## src/rtl/eth_pkg.sv

```systemverilog
// Shared definitions for the Ethernet host-bus blocks: bus cycle FSM states,
// sequencer mode codes and bus geometry.
package eth_pkg;

    localparam int unsigned BUS_W = 16;
    localparam int unsigned CNT_W = 4;

    typedef enum logic [2:0] {
        StIdle,
        StSetup,
        StStrobe,
        StHold,
        StRecover
    } bus_state_e;

    typedef enum logic [1:0] {
        ModeInit     = 2'b00,
        ModeTransmit = 2'b01,
        ModeReceive  = 2'b10,
        ModeIdle     = 2'b11
    } mode_e;

    // Down-counter preload for a phase lasting 'cycles' clock cycles (1..16).
    function automatic logic [CNT_W-1:0] cnt_load(input int unsigned cycles);
        return CNT_W'(cycles - 1);
    endfunction

endpackage

```

## src/rtl/eth_bus_cycle_if.sv

```systemverilog
// Request/response bundle between the mode multiplexer and the bus cycle engine.
interface eth_bus_cycle_if;
    import eth_pkg::*;

    logic             req;
    logic             req_wr;
    logic             req_cmd;
    logic [BUS_W-1:0] req_data;
    logic             busy;
    logic             done;
    logic [BUS_W-1:0] rdata;

    modport master (
        output req,
        output req_wr,
        output req_cmd,
        output req_data,
        input  busy,
        input  done,
        input  rdata
    );

    modport slave (
        input  req,
        input  req_wr,
        input  req_cmd,
        input  req_data,
        output busy,
        output done,
        output rdata
    );

endinterface

```

## src/rtl/eth_bus_cycle.sv

```systemverilog
// Single-transaction engine for the MAC/PHY 16-bit async host bus: strobe timing,
// SD drive/tristate control and read data capture. All bus pins are registered.
module eth_bus_cycle
    import eth_pkg::*;
#(
    parameter int unsigned STROBE_CYC  = 4,
    parameter int unsigned RECOVER_CYC = 2
) (
    input  logic             sysclk,
    input  logic             reset,
    eth_bus_cycle_if.slave   host,
    output logic             ETH_CSn,
    output logic             ETH_RDn,
    output logic             ETH_WRn,
    output logic             ETH_CMD,
    output logic [BUS_W-1:0] SD_out,
    output logic             SD_oe,
    input  logic [BUS_W-1:0] SD_in
);

    localparam logic [CNT_W-1:0] STROBE_LOAD  = cnt_load(STROBE_CYC);
    localparam logic [CNT_W-1:0] RECOVER_LOAD = cnt_load(RECOVER_CYC);

    bus_state_e       state_q, state_d;
    logic [CNT_W-1:0] cnt_q, cnt_d;
    logic             wr_q, wr_d;
    logic             csn_q, csn_d;
    logic             rdn_q, rdn_d;
    logic             wrn_q, wrn_d;
    logic             cmd_q, cmd_d;
    logic             oe_q, oe_d;
    logic [BUS_W-1:0] sdout_q, sdout_d;
    logic             busy_q, busy_d;
    logic             done_q, done_d;
    logic [BUS_W-1:0] rdata_q, rdata_d;

    // Next-state logic computes the pin values for the *next* cycle, so every
    // output comes straight from a flop.
    always_comb begin
        state_d = state_q;
        cnt_d   = cnt_q;
        wr_d    = wr_q;
        csn_d   = csn_q;
        rdn_d   = rdn_q;
        wrn_d   = wrn_q;
        cmd_d   = cmd_q;
        oe_d    = oe_q;
        sdout_d = sdout_q;
        busy_d  = busy_q;
        done_d  = 1'b0;
        rdata_d = rdata_q;

        unique case (state_q)
            StIdle: begin
                if (host.req) begin
                    state_d = StSetup;
                    wr_d    = host.req_wr;
                    busy_d  = 1'b1;
                    csn_d   = 1'b0;
                    cmd_d   = host.req_cmd;
                    oe_d    = host.req_wr;
                    sdout_d = host.req_wr ? host.req_data : '0;
                end
            end
            StSetup: begin
                state_d = StStrobe;
                cnt_d   = STROBE_LOAD;
                if (wr_q) begin
                    wrn_d = 1'b0;
                end else begin
                    rdn_d = 1'b0;
                end
            end
            StStrobe: begin
                if (cnt_q == '0) begin
                    state_d = StHold;
                    rdn_d   = 1'b1;
                    wrn_d   = 1'b1;
                    // Sample while RDn is still low at this edge.
                    if (!wr_q) begin
                        rdata_d = SD_in;
                    end
                end else begin
                    cnt_d = cnt_q - 1'b1;
                end
            end
            StHold: begin
                state_d = StRecover;
                cnt_d   = RECOVER_LOAD;
                csn_d   = 1'b1;
                oe_d    = 1'b0;
                cmd_d   = 1'b0;
            end
            StRecover: begin
                if (cnt_q == '0) begin
                    state_d = StIdle;
                    done_d  = 1'b1;
                    busy_d  = 1'b0;
                end else begin
                    cnt_d = cnt_q - 1'b1;
                end
            end
            default: begin
                state_d = StIdle;
            end
        endcase
    end

    always_ff @(posedge sysclk) begin
        if (reset) begin
            state_q <= StIdle;
            cnt_q   <= '0;
            wr_q    <= 1'b0;
            csn_q   <= 1'b1;
            rdn_q   <= 1'b1;
            wrn_q   <= 1'b1;
            cmd_q   <= 1'b0;
            oe_q    <= 1'b0;
            sdout_q <= '0;
            busy_q  <= 1'b0;
            done_q  <= 1'b0;
            rdata_q <= '0;
        end else begin
            state_q <= state_d;
            cnt_q   <= cnt_d;
            wr_q    <= wr_d;
            csn_q   <= csn_d;
            rdn_q   <= rdn_d;
            wrn_q   <= wrn_d;
            cmd_q   <= cmd_d;
            oe_q    <= oe_d;
            sdout_q <= sdout_d;
            busy_q  <= busy_d;
            done_q  <= done_d;
            rdata_q <= rdata_d;
        end
    end

    assign ETH_CSn    = csn_q;
    assign ETH_RDn    = rdn_q;
    assign ETH_WRn    = wrn_q;
    assign ETH_CMD    = cmd_q;
    assign SD_out     = sdout_q;
    assign SD_oe      = oe_q;
    assign host.busy  = busy_q;
    assign host.done  = done_q;
    assign host.rdata = rdata_q;

`ifndef SYNTHESIS
    // Bus-contention and strobe-qualification invariants.
    always @(posedge sysclk) begin
        if (!reset) begin
            assert (rdn_q || wrn_q);
            assert (!csn_q || (rdn_q && wrn_q));
            assert (!(oe_q && !wr_q));
            assert (!(oe_q && (state_q == StRecover || state_q == StIdle)));
        end
    end
`endif

endmodule

```

## src/flat_wrapper.sv

```systemverilog
// flat-port wrapper written by rule: the top's interface ports become plain ports
module eth_bus_cycle_flat import eth_pkg::*;
#(
    parameter int unsigned STROBE_CYC  = 4,
    parameter int unsigned RECOVER_CYC = 2
)
  (sysclk, reset, ETH_CSn, ETH_RDn, ETH_WRn, ETH_CMD, SD_out, SD_oe, SD_in, host_req, host_req_wr, host_req_cmd, host_req_data, host_busy, host_done, host_rdata);
  eth_bus_cycle_if host_i ();
  input  logic sysclk;
  input  logic reset;
  output logic ETH_CSn;
  output logic ETH_RDn;
  output logic ETH_WRn;
  output logic ETH_CMD;
  output logic [BUS_W-1:0] SD_out;
  output logic SD_oe;
  input  logic [BUS_W-1:0] SD_in;
  input wire logic [$bits(host_i.req)-1:0] host_req;
  input wire logic [$bits(host_i.req_wr)-1:0] host_req_wr;
  input wire logic [$bits(host_i.req_cmd)-1:0] host_req_cmd;
  input wire logic [$bits(host_i.req_data)-1:0] host_req_data;
  output wire logic [$bits(host_i.busy)-1:0] host_busy;
  output wire logic [$bits(host_i.done)-1:0] host_done;
  output wire logic [$bits(host_i.rdata)-1:0] host_rdata;
  assign host_i.req = host_req;
  assign host_i.req_wr = host_req_wr;
  assign host_i.req_cmd = host_req_cmd;
  assign host_i.req_data = host_req_data;
  assign host_busy = host_i.busy;
  assign host_done = host_i.done;
  assign host_rdata = host_i.rdata;
  eth_bus_cycle #(.STROBE_CYC(STROBE_CYC), .RECOVER_CYC(RECOVER_CYC)) u_core (.sysclk(sysclk), .reset(reset), .host(host_i), .ETH_CSn(ETH_CSn), .ETH_RDn(ETH_RDn), .ETH_WRn(ETH_WRn), .ETH_CMD(ETH_CMD), .SD_out(SD_out), .SD_oe(SD_oe), .SD_in(SD_in));
endmodule
```

## config.mk

```make
export PLATFORM = ihp-sg13g2
export DESIGN_NAME = eth_bus_cycle_flat
export DESIGN_NICKNAME = d
export VERILOG_FILES = /design/src/rtl/eth_pkg.sv /design/src/rtl/eth_bus_cycle_if.sv /design/src/rtl/eth_bus_cycle.sv /design/src/flat_wrapper.sv
export SDC_FILE = /design/constraint.sdc
export NUM_CORES = 1
export LEC_CHECK = 0
export BUFFER_PORTS_ARGS = -buffer_cell sg13g2_buf_2
export CAP_MARGIN = 20
export CORE_AREA = 18 18 108 111
export DETAILED_ROUTE_END_ITERATION = 8
export DIE_AREA = 0 0 126 129
export GPL_TIMING_DRIVEN = 0
export PLACE_DENSITY = 0.8
export SLEW_MARGIN = 20
export SYNTH_ARGS = -nofsm -noshare
export SYNTH_HDL_FRONTEND = slang
export SYNTH_SLANG_ARGS = --single-unit
```

## constraint.sdc

```tcl
create_clock -name sysclk -period 1.46 [get_ports sysclk]
set_input_delay 0.146 -clock sysclk [delete_from_list [all_inputs] [get_ports sysclk]]
set_output_delay 0.146 -clock sysclk [all_outputs]
set_load 0.02 [all_outputs]
```

## ihp-sg13g2_excerpts/config.mk

```make
# Excerpt of ihp-sg13g2/config.mk
# The design's config.mk overrides what is set with ?=.
export DONT_USE_CELLS += \
sg13g2_lgcp_1 \
sg13g2_sighold \
sg13g2_slgcp_1 \
sg13g2_dfrbp_2
export CORE_MARGIN ?= 17.5
export PLACE_DENSITY ?= 0.65
export MIN_ROUTING_LAYER    ?= Metal2
export MAX_ROUTING_LAYER    ?= Metal5
```

## ihp-sg13g2_excerpts/tech.lef

```lef
# Excerpt of ihp-sg13g2/lef/sg13g2_tech.lef
LAYER Metal1
  TYPE ROUTING ;
  DIRECTION HORIZONTAL ;
  PITCH 0.42 ;
  WIDTH 0.16 ;
END Metal1
LAYER Metal2
  TYPE ROUTING ;
  DIRECTION VERTICAL ;
  PITCH 0.48 ;
  WIDTH 0.20 ;
END Metal2
LAYER Metal3
  TYPE ROUTING ;
  DIRECTION HORIZONTAL ;
  PITCH 0.42 ;
  WIDTH 0.20 ;
END Metal3
LAYER Metal4
  TYPE ROUTING ;
  DIRECTION VERTICAL ;
  PITCH 0.48 ;
  WIDTH 0.20 ;
END Metal4
LAYER Metal5
  TYPE ROUTING ;
  DIRECTION HORIZONTAL ;
  PITCH 0.42 ;
  WIDTH 0.20 ;
END Metal5
# Excerpt of ihp-sg13g2/lef/sg13g2_stdcell.lef
SITE CoreSite
  CLASS CORE ;
  SIZE 0.48 BY 3.78 ;
END CoreSite
```

## ihp-sg13g2_excerpts/setRC.tcl

```tcl
# Excerpt of ihp-sg13g2/setRC.tcl
# kohm/um and pF/um, for estimates until the routed wires are extracted.
set_layer_rc -layer Metal2 -resistance 2.53519E-03 -capacitance 1.69121E-04
set_layer_rc -layer Metal3 -resistance 1.54329E-03 -capacitance 1.82832E-04
set_layer_rc -layer Metal4 -resistance 6.31424E-04 -capacitance 1.66454E-04
set_layer_rc -layer Metal5 -resistance 6.84051E-04 -capacitance 8.57431E-05
set_wire_rc -signal -resistance 2.07259E-03 -capacitance 1.73072E-04
set_wire_rc -clock -resistance 2.48603E-03 -capacitance 1.44812E-04
```

## ihp-sg13g2_excerpts/cells.lib

```liberty
/* Parts of the Liberty data used for synthesis and timing (excerpt, values as in the source).
   Cells: for some kinds of gate, the type with the most total area after synthesis of the first
   run. It also covers part of the worst setup path after synthesis of the first run. Delay tables
   are given for some arcs of that path. Other cells, attributes and tables are omitted. */
/* ihp-sg13g2/lib/sg13g2_stdcell_typ_1p20V_25C.lib */
library (sg13g2_stdcell_typ_1p20V_25C) {
  delay_model : table_lookup;
  capacitive_load_unit (1,pf);
  leakage_power_unit : "1pW";
  time_unit : "1ns";
  voltage_unit : "1V";
  input_threshold_pct_fall : 50;
  input_threshold_pct_rise : 50;
  nom_temperature : 25;
  nom_voltage : 1.2;
  output_threshold_pct_fall : 50;
  output_threshold_pct_rise : 50;
  slew_lower_threshold_pct_fall : 20;
  slew_lower_threshold_pct_rise : 20;
  slew_upper_threshold_pct_fall : 80;
  slew_upper_threshold_pct_rise : 80;
  operating_conditions (sg13g2_stdcell_typ_1p20V_25C) {
    process : 1;
    temperature : 25;
    voltage : 1.2;
  }
  lu_table_template (TIMING_DELAY_7x7ds1) {
    variable_1 : input_net_transition;
    variable_2 : total_output_net_capacitance;
  }
  cell (sg13g2_a21oi_1) {
    area : 9.072;
    cell_leakage_power : 114.477;
    pin (Y) {
      direction : "output";
      function : "!((A1*A2)+B1)";
    }
    pin (A1) {
      direction : "input";
      capacitance : 0.00301392;
    }
    pin (A2) {
      direction : "input";
      capacitance : 0.00304949;
    }
    pin (B1) {
      direction : "input";
      capacitance : 0.00287829;
    }
  }
  cell (sg13g2_dfrbpq_1) {
    area : 48.9888;
    cell_leakage_power : 510.516;
    pin (Q) {
      direction : "output";
      function : "IQ";
    }
    pin (CLK) {
      direction : "input";
      capacitance : 0.00276968;
    }
    pin (D) {
      direction : "input";
      capacitance : 0.00141962;
    }
    pin (RESET_B) {
      direction : "input";
      capacitance : 0.00508666;
    }
    ff (IQ,IQN) {
      clear : "RESET_B'";
      clocked_on : "CLK";
      next_state : "D";
    }
  }
  cell (sg13g2_nand2_1) {
    area : 7.2576;
    cell_leakage_power : 81.2456;
    pin (Y) {
      direction : "output";
      function : "!(A*B)";
    }
    pin (A) {
      direction : "input";
      capacitance : 0.00288593;
    }
    pin (B) {
      direction : "input";
      capacitance : 0.00297812;
    }
  }
  cell (sg13g2_nand2_2) {
    area : 10.8864;
    pin (Y) {
      direction : "output";
      function : "!(A*B)";
      timing () {
        related_pin : "B";
        timing_sense : negative_unate;
        timing_type : combinational;
        cell_fall (TIMING_DELAY_7x7ds1) {
          index_1 ("0.0186, 0.0966, 0.174, 0.3294, 0.6408, 1.263, 2.5074");
          index_2 ("0.001, 0.0468, 0.078, 0.1296, 0.216, 0.36, 0.6");
          values ( \
            "0.0335398, 0.133185, 0.199677, 0.309473, 0.493418, 0.799786, 1.31017", \
            "0.0573555, 0.170153, 0.237361, 0.347459, 0.53152, 0.838136, 1.34871", \
            "0.0707263, 0.201703, 0.271956, 0.383336, 0.567648, 0.874229, 1.38559", \
            "0.0874377, 0.253501, 0.332187, 0.450887, 0.638709, 0.946017, 1.45676", \
            "0.109149, 0.33448, 0.431088, 0.567201, 0.771483, 1.08904, 1.60204", \
            "0.141235, 0.454795, 0.580609, 0.752435, 0.993675, 1.34648, 1.8855", \
            "0.190172, 0.620193, 0.797667, 1.02807, 1.33693, 1.76615, 2.37824" \
          );
        }
      }
    }
    pin (A) {
      direction : "input";
      capacitance : 0.00559162;
    }
    pin (B) {
      direction : "input";
      capacitance : 0.00571313;
    }
  }
  cell (sg13g2_or4_1) {
    area : 14.5152;
    pin (X) {
      direction : "output";
      function : "(A+B+C+D)";
      timing () {
        related_pin : "A";
        timing_sense : positive_unate;
        timing_type : combinational;
        cell_fall (TIMING_DELAY_7x7ds1) {
          index_1 ("0.0186, 0.0966, 0.174, 0.3294, 0.6408, 1.263, 2.5074");
          index_2 ("0.001, 0.0234, 0.039, 0.0648, 0.108, 0.18, 0.3");
          values ( \
            "0.186325, 0.273292, 0.314355, 0.376627, 0.47518, 0.635858, 0.90263", \
            "0.21251, 0.299456, 0.341238, 0.403, 0.501472, 0.662333, 0.928837", \
            "0.231399, 0.318971, 0.360401, 0.422785, 0.520952, 0.681753, 0.948369", \
            "0.259576, 0.349301, 0.391453, 0.454151, 0.552887, 0.713769, 0.980452", \
            "0.297874, 0.392412, 0.436033, 0.500334, 0.599201, 0.760749, 1.0277", \
            "0.342544, 0.448359, 0.494647, 0.560988, 0.661532, 0.823234, 1.09098", \
            "0.390952, 0.517973, 0.570618, 0.642783, 0.748923, 0.912335, 1.18113" \
          );
        }
      }
    }
    pin (A) {
      direction : "input";
      capacitance : 0.00258785;
    }
    pin (B) {
      direction : "input";
      capacitance : 0.00249715;
    }
    pin (C) {
      direction : "input";
      capacitance : 0.00246439;
    }
    pin (D) {
      direction : "input";
      capacitance : 0.00238229;
    }
  }
}
```

* The excerpt's cells in the synthesized netlist of the first run *
instances and area
  library cell                   count  area of all instances (um2)
  dfrbpq_1                       47     2302.5
  nand2_1                        46     333.8
  a21oi_1                        28     254.0
  nand2_2                        10     108.9
  or4_1                          2      29.0
  types not in the excerpt (24)  103    1014.1
  all cells                      236    4042.3

* Cell delays on the worst setup path before layout of the first run *
No wires, ideal clock.

launch
  kind = register -> register
  clock arrival at the launching flip-flop = 0.0000 ns

arc by arc
  library cell  timing arc  edge in and out  input slew (ns)  output load (pF)  cell delay (ns)  output arrival (ns)
  dfrbpq_1      CLK -> Q    rise -> fall     0.0000           0.0137            0.1763           0.1763
  or4_1         A -> X      fall -> fall     0.0508           0.0036            0.2070           0.3833
  buf_4         A -> X      fall -> fall     0.0438           0.0260            0.0920           0.4753
  nor4_2        C -> Y      fall -> rise     0.0353           0.0273            0.2547           0.7300
  buf_8         A -> X      rise -> rise     0.2872           0.0595            0.1691           0.8991
  nand2_2       B -> Y      rise -> fall     0.0531           0.0059            0.0553           0.9544
  a21oi_2       A1 -> Y     fall -> rise     0.0332           0.0014            0.0485           1.0030

at the end point
  arrival = 1.0030 ns
  required time = 1.3335 ns
  setup slack = 0.3305 ns

==> results.toml, run 1 <==
[timing]
worst-slew-pin-transition_ns = 0.254
drv_slew = 0
rsz0062_at_grt = "false"
relSlewSlack_pct = 89.9
clock_skew_ns = 0.00374
drv_fanout = 0
fin_crit_sh_pct = 91.5
max_freq_mhz = 749
hold_viol_final = 0
setup_viol = 0
min_period_ns = 1.34

[floorplanning]
die_w_um = 126
core_um2 = 8140
die_y_um = 129
die-area_um2 = 16300
fp-row-count = 24
initial_utilization_pct = 49.6
pin_count = 76
taps = 0

[logic_synthesis]
yosysTopAreaCellShare_pct = 57.0
ys_ff_latch = 47
synth_cell_type_count = 29
yosysTopAreaCell = "dfrbpq_1"
yosys-top-cells-count = "47 x dfrbpq_1, 46 x nand2_1, 28 x a21oi_1"
synth_area_per_cell_um2 = 17.1
syn_inst = 236
ys_warn_count = 1
ys_seq_area_share_pct = 57.0
yosysMostFrequentCell = "dfrbpq_1"
syn_area_um2 = 4040
synth.area.top_cells = "dfrbpq_1 57%, nand2_1 8.3%, a21oi_1 6.3%, nand3_1 4.3%, a21oi_2 3.6%"
synth_flop_cell = "dfrbpq_1"

[finish]
nNetsFinal = 419
utilization_pct = 65.1
drive_gt1_share_pct = 29.1
antenna_cells = 0
fin_area_um2 = 5300
syn_to_final_growth_pct = 31.1

[global_routing]
grt_pass1_wl_um = 13200
grt.overflow.total = 0
first_global_vias = 2075
grt_max_degree = 9
track_usage_pct = 7.49
antenna_found_initial = 0

[setup_path]
arrival_ns = 1.44
endpoint_kind = "flop"
critPathLaunchType = "flop"
rr_worst_depth = 8
required_ns = 1.57
critical_path_buf_inv_count = 4
cp_slowest_stage_delay_ns = 0.22
path_class = "reg2reg"
crit_cells = 8
cp_slowest_cell = "dfrbpq_1"
crit_fanout = 8
critical_path.cell_chain = "or4_1 > buf_4 > or4_1 > buf_1 > buf_2 > buf_2 > nand2_1 > a21oi_2"
cp_top_family = "simple AND/OR/NAND/NOR gates"

[clock_network]
clk_latency_ns = 0.23
cts_sinks = 47
cts_buffers = 9
cts-htree-levels = 3
ctsLongestPathBuffers = 2
cts-root-buf = "buf_4"
cts_tree = "built"
clkSlewWorstSetupHoldPaths_ns = 0.05

[drt]
wl_metal3_um = 3340
vias = 1991
antenna_left = 0
wl_metal2_um = 4920
first_pass_iters = 4
routedWlPerCell_um = 22.2
drc_errors = 0
via_per_inst = 5.23
drt_iter0_markers = 78
dr_wl_metal4_um = 202
routed_wl_um = 8470

[placement]
place_area_um2 = 5150
io_buffer_count = 73
gp_congestion = 0.505
dpl.hpwl_um = 6840

[power_and_ir_drop]
p_clk_share_pct = 17.9
switching_share_pct = 20.1
power.density_nw_per_um2 = 531
p_switching_mw = 0.565
leakagePower_nw = 200
seqPwrFrac_pct = 66.6
ir_drop_v = 0.00665
p_int_mw = 2.25
power_frac_comb_pct = 15.5

[run]
max_cap_violations = 0

[hold_path]
worst_hold_path.num_cells = 3
worstHoldPathType = "in2reg"

[status]
outcome = "finished, final reports clean"
==> power groups by stage <==
stage          combinational, mW  clock [mW]  sequential [mW]
2_1_floorplan              0.233           0             1.93
3_3_place_gp               0.402           0             1.89
3_5_place_dp               0.430           0             1.90
4_1_cts                    0.434       0.518             1.88
5_1_grt                    0.482       0.571             1.88
6_report                   0.436       0.502             1.88
==> cell type report <==
cell class	instances	area, um^2
Clock inverter	1	5.44
Multi-Input combinational cell	166	1560
Sequential cell	47	2300
Timing Repair Buffer	89	786
Buffer	17	149
Clock buffer	9	131
Inverter	5	27.2
Tie cell	47	341
Fill cell	440	2840
==> timing repair <==
item / in CTS / in global routing
pin swaps: 1 / 0
gates cloned: 0 / 0
gates resized for setup: 0 / 4
setup buffers: 1 / 0
hold buffers: 0 / 0
setup endpoints to repair: 8 / 10
==> kinds of logic after synthesis <==
group | share of synthesized area, %
muxes | 0.449
AOI/OAI and AO/OA | 13.4
and+or+nand+nor | 24.3
buffers and inverters | 4.35
xor gates and xnor gates | 0.359
other | 0.180
DFF | 57.0
==> worst paths after layout <==
path,startpoint,endpoint,slack (ns)
worst min register to register,u_core.SD_out[4],u_core.SD_out[4],0.30
worst max register to register,u_core.cnt_q[0],u_core.host.rdata[14],0.12
worst max-delay path,u_core.cnt_q[0],u_core.host.rdata[14],0.12
worst min-delay path,SD_in[0],u_core.host.rdata[0],0.08
==> per-stage QoR <==
stage	hold slack (ns)	total power, mW	setup WS [ns]	cells	TNS, ns
final	0.0775	2.81	0.125	381	0
after global routing	0.0483	2.93	0.0302	381	0
after CTS	0.0683	2.83	0.0196	381	0
after detailed placement	0.287	2.33	-0.0894	370	-0.637
after global placement	0.282	2.30	0.179	355	0
after floorplan	0.245	2.16	0.331	282	0
==> registers in the layout, summed over array words and instances (netlist names) <==
name and count:
u_core.state_q 3, u_core.ETH_WRn 1, u_core.SD_oe 1, u_core.ETH_CMD 1, u_core.SD_out 16, u_core.cnt_q 4
u_core.host.done 1, u_core.ETH_CSn 1, u_core.wr_q 1, u_core.host.busy 1, u_core.host.rdata 16, u_core.ETH_RDn 1
==> cell usage in the layout, fill, tap and decap left out, types with 6 or more instances in the layout <==
| cell | netlist | final |
|---|---|---|
| a21oi_1 | 28 | 28 |
| a21oi_2 | 10 | 10 |
| buf_1 | 14 | 26 |
| buf_2 | 1 | 78 |
| buf_4 | 1 | 10 |
| dfrbpq_1 | 47 | 47 |
| inv_1 | 5 | 6 |
| nand2_1 | 46 | 46 |
| nand2_2 | 10 | 10 |
| nand3_1 | 19 | 19 |
| nor2_1 | 10 | 10 |
| nor2b_1 | 6 | 6 |
| o21ai_1 | 8 | 8 |
| tiehi | 1 | 47 |
==> worst min-delay path: stages <==
cell and delay (ns):
buf_2 0.06, nand2_2 0.03, a21oi_2 0.04
==> metal layers <==
metal / up-vias / part of all wire [%] / global-route usage [%]
Metal5: - / 0 / 0
Metal4: 0 / 2.4 / 0
Metal3: 39 / 39 / 10.2
Metal2: 877 / 58 / 21.4
Metal1: 1075 / - / -
(Power assumes the default switching activity.)
==> run 2: changes to the inputs <==
--- a/config.mk
+++ b/config.mk
@@ -7,11 +7,13 @@
 export LEC_CHECK = 0
 export BUFFER_PORTS_ARGS = -buffer_cell sg13g2_buf_2
 export CAP_MARGIN = 20
-export CORE_AREA = 18 18 108 111
+export CORE_AREA = 18 18 107 110
+export CTS_BUF_LIST = sg13g2_buf_8
 export DETAILED_ROUTE_END_ITERATION = 8
-export DIE_AREA = 0 0 126 129
+export DIE_AREA = 0 0 125 128
 export GPL_TIMING_DRIVEN = 0
-export PLACE_DENSITY = 0.8
+export PLACE_DENSITY = 0.81
+export REMOVE_ABC_BUFFERS = 1
 export SLEW_MARGIN = 20
 export SYNTH_ARGS = -nofsm -noshare
 export SYNTH_HDL_FRONTEND = slang
==> run 2 against run 1 <==
Effect of this change:
- clock power rose by 53%
- register-to-register slack got worse by 0.03 ns
- wire length decreased by 0.99%
- critical path depth down 1
- non-clock buffer count decreased by 3
- first-iteration DRC count grew 110%
- clock-buffer cell count unchanged
- fmax down 1.9%
- sequential share of layout area shrank 0.43 points
- sequential power about the same
- cell area up 0.99%
- die area down 1.6%
- critical endpoint is now u_core.host.rdata[4]
- largest cell class unchanged
- highest routed layer unchanged
==> results.toml, run 2 (same netlist as run 1, synthesis figures left out) <==
[status]
outcome = "finished, final reports clean"

[floorplanning]
core_um2 = 8010
taps = 0
pin_count = 76
die-area_um2 = 16000
die_y_um = 128
initial_utilization_pct = 50.5
die_w_um = 125
fp-row-count = 24

[setup_path]
required_ns = 1.49
arrival_ns = 1.40
path_class = "reg2reg"
rr_worst_depth = 7
endpoint_kind = "flop"
critPathLaunchType = "flop"
crit_fanout = 8

[finish]
nNetsFinal = 416
final_common_cell = "buf_2"
drive_gt1_share_pct = 29.1
syn_to_final_growth_pct = 32.4
utilization_pct = 66.8
most-common-layout-cells = "78 x buf_2, 47 x dfrbpq_1, 47 x tiehi"
fin_area_um2 = 5350
antenna_cells = 0

[drt]
drt_iter0_markers = 160
routedWlPerCell_um = 22.2
routed_wl_um = 8380
first_pass_iters = 4
wl_metal2_um = 5000
drc_errors = 0
via_per_inst = 5.21
dr_wl_metal4_um = 162
antenna_left = 0
vias = 1968
wl_metal3_um = 3220
topRoutingLayerUsed = "Metal4"

[hold_path]
worst_hold_path.num_cells = 3
worstHoldPathType = "in2reg"

[timing]
drv_slew = 0
rsz0062_at_grt = "false"
fin_crit_sh_pct = 93.2
drv_fanout = 0
relSlewSlack_pct = 90.4
worst-slew-pin-transition_ns = 0.240
setup_viol = 0
clock_skew_ns = 0.00171
hold_viol_final = 0
max_freq_mhz = 735
worst_hold_slack_ns = 0.137
min_period_ns = 1.36

[power_and_ir_drop]
ir_drop_v = 0.00499
power.total_mw = 3.08
leakagePower_nw = 197
power.density_nw_per_um2 = 575

[global_routing]
grt.overflow.total = 0
first_global_vias = 2042
grt_max_degree = 9
antenna_found_initial = 0
track_usage_pct = 7.42
grt_pass1_wl_um = 13000

[run]
max_cap_violations = 0

[clock_network]
cts-htree-levels = 3
ctsHoldBuffers = 0
cts_tree = "built"
clkSlewWorstSetupHoldPaths_ns = 0.03
cts_sinks = 47
ctsLongestPathBuffers = 2
cts_buffers = 9
cts-root-buf = "buf_8"
clk_latency_ns = 0.17

[placement]
place_area_um2 = 5090
io_buffer_count = 75
gp_congestion = 0.499
dpl.hpwl_um = 6740
## run 2: layout make-up
| type | count | area [um^2] |
|---|---|---|
| Multi-Input combinational cell | 166 | 1560 |
| Clock buffer | 9 | 212 |
| Fill cell | 401 | 2660 |
| Sequential cell | 47 | 2300 |
| Inverter | 5 | 27.2 |
| Timing Repair Buffer | 103 | 905 |
| Tie cell | 47 | 341 |
| Clock inverter | 1 | 5.44 |
## run 2: where the power goes
| group | internal [mW] | switching, mW | total, mW |
|---|---|---|---|
| Combinational | 0.171 | 0.260 | 0.431 |
| Clock | 0.455 | 0.312 | 0.767 |
| Sequential | 1.85 | 0.0309 | 1.88 |
| Total | 2.48 | 0.603 | 3.08 |
## run 2: path summary, 6_finish.rpt
check | from | to | slack, ns
worst max-delay path | u_core.state_q[2] | u_core.host.rdata[4] | 0.1
worst min-delay path | SD_in[14] | u_core.host.rdata[14] | 0.14
worst max register to register | u_core.state_q[2] | u_core.host.rdata[4] | 0.1
worst min register to register | u_core.SD_out[6] | u_core.SD_out[6] | 0.29
## run 2: through the flow
step | std cells | setup TNS (ns) | setup WS (ns)
2_1_floorplan | 265 | 0 | 0.0691
3_3_place_gp | 340 | -4.66 | -0.286
3_5_place_dp | 365 | -1.21 | -0.185
4_1_cts | 375 | 0 | 0.00809
5_1_grt | 378 | 0 | 0.00535
6_report | 378 | 0 | 0.0989
## run 2: worst max-delay path, cell delays in order, from the launching register on
cell      delay [ns]
dfrbpq_1        0.21
buf_2           0.13
nand2b_1        0.15
nor4_2          0.27
buf_8           0.16
buf_2           0.15
nand2_1         0.07
a21oi_1         0.08
## run 2: timing repair
item,CTS,global route
pin swaps,1,2
setup endpoints to repair,8,9
gates resized for setup,3,3
setup buffers,0,3
## run 2: per-layer routing
layer,global-route usage (%),up-vias
Metal1,-,1070
Metal2,20.6,869
Metal3,10.6,29
Metal4,0,0
Metal5,0,-
==> run 3: changes to the inputs <==
--- a/config.mk
+++ b/config.mk
@@ -12,7 +12,7 @@
 export DETAILED_ROUTE_END_ITERATION = 8
 export DIE_AREA = 0 0 125 128
 export GPL_TIMING_DRIVEN = 0
-export PLACE_DENSITY = 0.81
+export PLACE_DENSITY = 0.91
 export REMOVE_ABC_BUFFERS = 1
 export SLEW_MARGIN = 20
 export SYNTH_ARGS = -nofsm -noshare
==> run 3 against run 2 <==
Effect of this change:
- critical path depth is 1 higher
- sequential power hardly changed
- hold slack better by 0.0056 ns
- via count is 1.9% higher
- global-route usage is 0.052 points higher
- total power is 0.21% higher
- register-to-register slack hardly changed
- clock skew is 0.0025 ns higher
- setup slack worse by 0.0074 ns
- cell area is 0.14% higher
- combinational power is 2% higher
- critical endpoint is now u_core.SD_out[2]
- highest routed layer is now Metal5
==> results.toml, run 3 (same netlist as run 1, synthesis figures left out) <==
[finish]
stdcell_count = 379
antenna_cells = 0
seq_area_um2 = 2300
most-common-layout-cells = "79 x buf_2, 47 x dfrbpq_1, 47 x tiehi"
fin_area_um2 = 5360
multi_input_area_um2 = 1560
nNetsFinal = 417
final_common_cell = "buf_2"
syn_to_final_growth_pct = 32.5
drive_gt1_share_pct = 29.6
fill_cells = 425

[floorplanning]
die_y_um = 128
taps = 0
core_um2 = 8010
initial_utilization_pct = 50.5
fp-row-count = 24
die_w_um = 125
die-area_um2 = 16000
pin_count = 76

[setup_path]
endpoint = "u_core.SD_out[2]"
cp_top_family = "buffers and inverters"
cp_slowest_cell = "or2_1"
endpoint_kind = "flop"
crit_top_cell = "buf_2"
rr_worst_depth = 8
path_class = "reg2reg"
r2r-end = "u_core.SD_out[2]"
critPathLaunchType = "flop"
required_ns = 1.50
crit_cells = 8
crit_fanout = 8
worstSetupStartpoint = "u_core.state_q[1]"
critical_path.cell_chain = "buf_1 > buf_2 > or2_1 > nor3_2 > buf_4 > buf_2 > nand3_1 > a21oi_1"
critical_path_buf_inv_count = 4
arrival_ns = 1.41
r2r_start = "u_core.state_q[1]"
cp_slowest_stage_delay_ns = 0.17
r2r_slack_ns = 0.09

[clock_network]
cts-root-buf = "buf_8"
clk_latency_ns = 0.17
clkSlewWorstSetupHoldPaths_ns = 0.03
cts-htree-levels = 3
cts_sinks = 47
ctsLongestPathBuffers = 2
ctsHoldBuffers = 0
cts_tree = "built"
cts_buffers = 9

[global_routing]
antenna_found_initial = 0
first_global_vias = 2086
grt_max_degree = 9
track_usage_pct = 7.48
grt_pass1_wl_um = 13300
grt.overflow.total = 0

[timing]
worst_hold_slack_ns = 0.143
hold_viol_final = 0
fin_crit_sh_pct = 93.7
relSlewSlack_pct = 91.1
min_period_ns = 1.37
worst-slew-pin-transition_ns = 0.222
setup_viol = 0
clock_skew_ns = 0.00424
drv_slew = 0
tns_ns = 0
drv_fanout = 0
max_freq_mhz = 731

[power_and_ir_drop]
ir_drop_v = 0.00404
seqPwrFrac_pct = 61.0
power.total_mw = 3.08
p_int_mw = 2.48
leakagePower_nw = 189
p_switching_mw = 0.608
power_frac_comb_pct = 14.2
switching_share_pct = 19.7
p_clk_share_pct = 24.8
power.density_nw_per_um2 = 576

[drt]
drc_errors = 0
first_pass_iters = 4
vias = 2006
routed_wl_um = 8580
drt_iter0_markers = 104
antenna_left = 0
via_per_inst = 5.29
routedWlPerCell_um = 22.6

[status]
outcome = "finished, final reports clean"

[hold_path]
worstHoldPathType = "in2reg"

[placement]
dp_cells = 365
dpl.hpwl_um = 6970
gp_congestion = 0.506
place_area_um2 = 5090
io_buffer_count = 75

[run]
max_cap_violations = 0
[run 3: how the worst min path moves through the flow]
stage	cells after the start	slack, ns	startpoint	to
final	3	0.14	SD_in[13]	u_core.host.rdata[13]
after global routing	3	0.13	SD_in[14]	u_core.host.rdata[14]
after CTS	3	0.13	SD_in[2]	u_core.host.rdata[2]
after detailed placement	1	0.29	u_core.state_q[2]	u_core.state_q[1]
after global placement	2	0.28	u_core.SD_out[10]	u_core.SD_out[10]
after floorplan	1	0.20	reset	u_core.host.rdata[0]
[run 3: stage by stage]
stage | setup WS (ns) | util (%)
6_report | 0.0916 | 66.9
5_1_grt | -0.00379 | 66.9
4_1_cts | 0.0109 | 66.4
3_5_place_dp | -0.170 | 63.5
3_3_place_gp | -0.226 | 61.3
2_1_floorplan | 0.0691 | -
[run 3: metal layers]
metal	vias to the layer above	part of all wire (%)	global-route usage, %	wire, um
Metal1	1075	-	-	-
Metal2	885	61	21.9	5260
Metal3	44	36	9.77	3120
Metal4	2	2.2	0	189
Metal5	-	0.082	0	7
[run 3: repair_timing]
item,CTS,global route
setup buffers,0,4
pin swaps,0,3
endpoints found under the setup margin,16,18
resized for setup,5,3
[run 3: final cells by class]
| class | count | area share [%] |
|---|---|---|
| clock buffers | 9 | 3.96 |
| clock inverters | 1 | 0.102 |
| inverters | 5 | 0.508 |
| multi-input cells | 166 | 29.1 |
| flip-flops and latches | 47 | 43.0 |
| tie cells | 47 | 6.37 |
| repair buffers | 104 | 17.0 |
[run 3: tightest hold or removal path: cells and delay by family]
family                 cells  cell delay [ns]
AO/OA/AOI/OAI              1             0.04
buffers and inverters      1             0.06
AND/OR/NAND/NOR            1             0.03
[run 3: power by group through the flow]
| stage | Clock, mW | Sequential, mW | Combinational [mW] |
|---|---|---|---|
| floorplan | 0 | 1.94 | 0.186 |
| global placement | 0 | 1.91 | 0.360 |
| detailed placement | 0 | 1.90 | 0.418 |
| CTS | 0.784 | 1.88 | 0.423 |
| global route | 0.826 | 1.89 | 0.482 |
| finish | 0.766 | 1.88 | 0.439 |
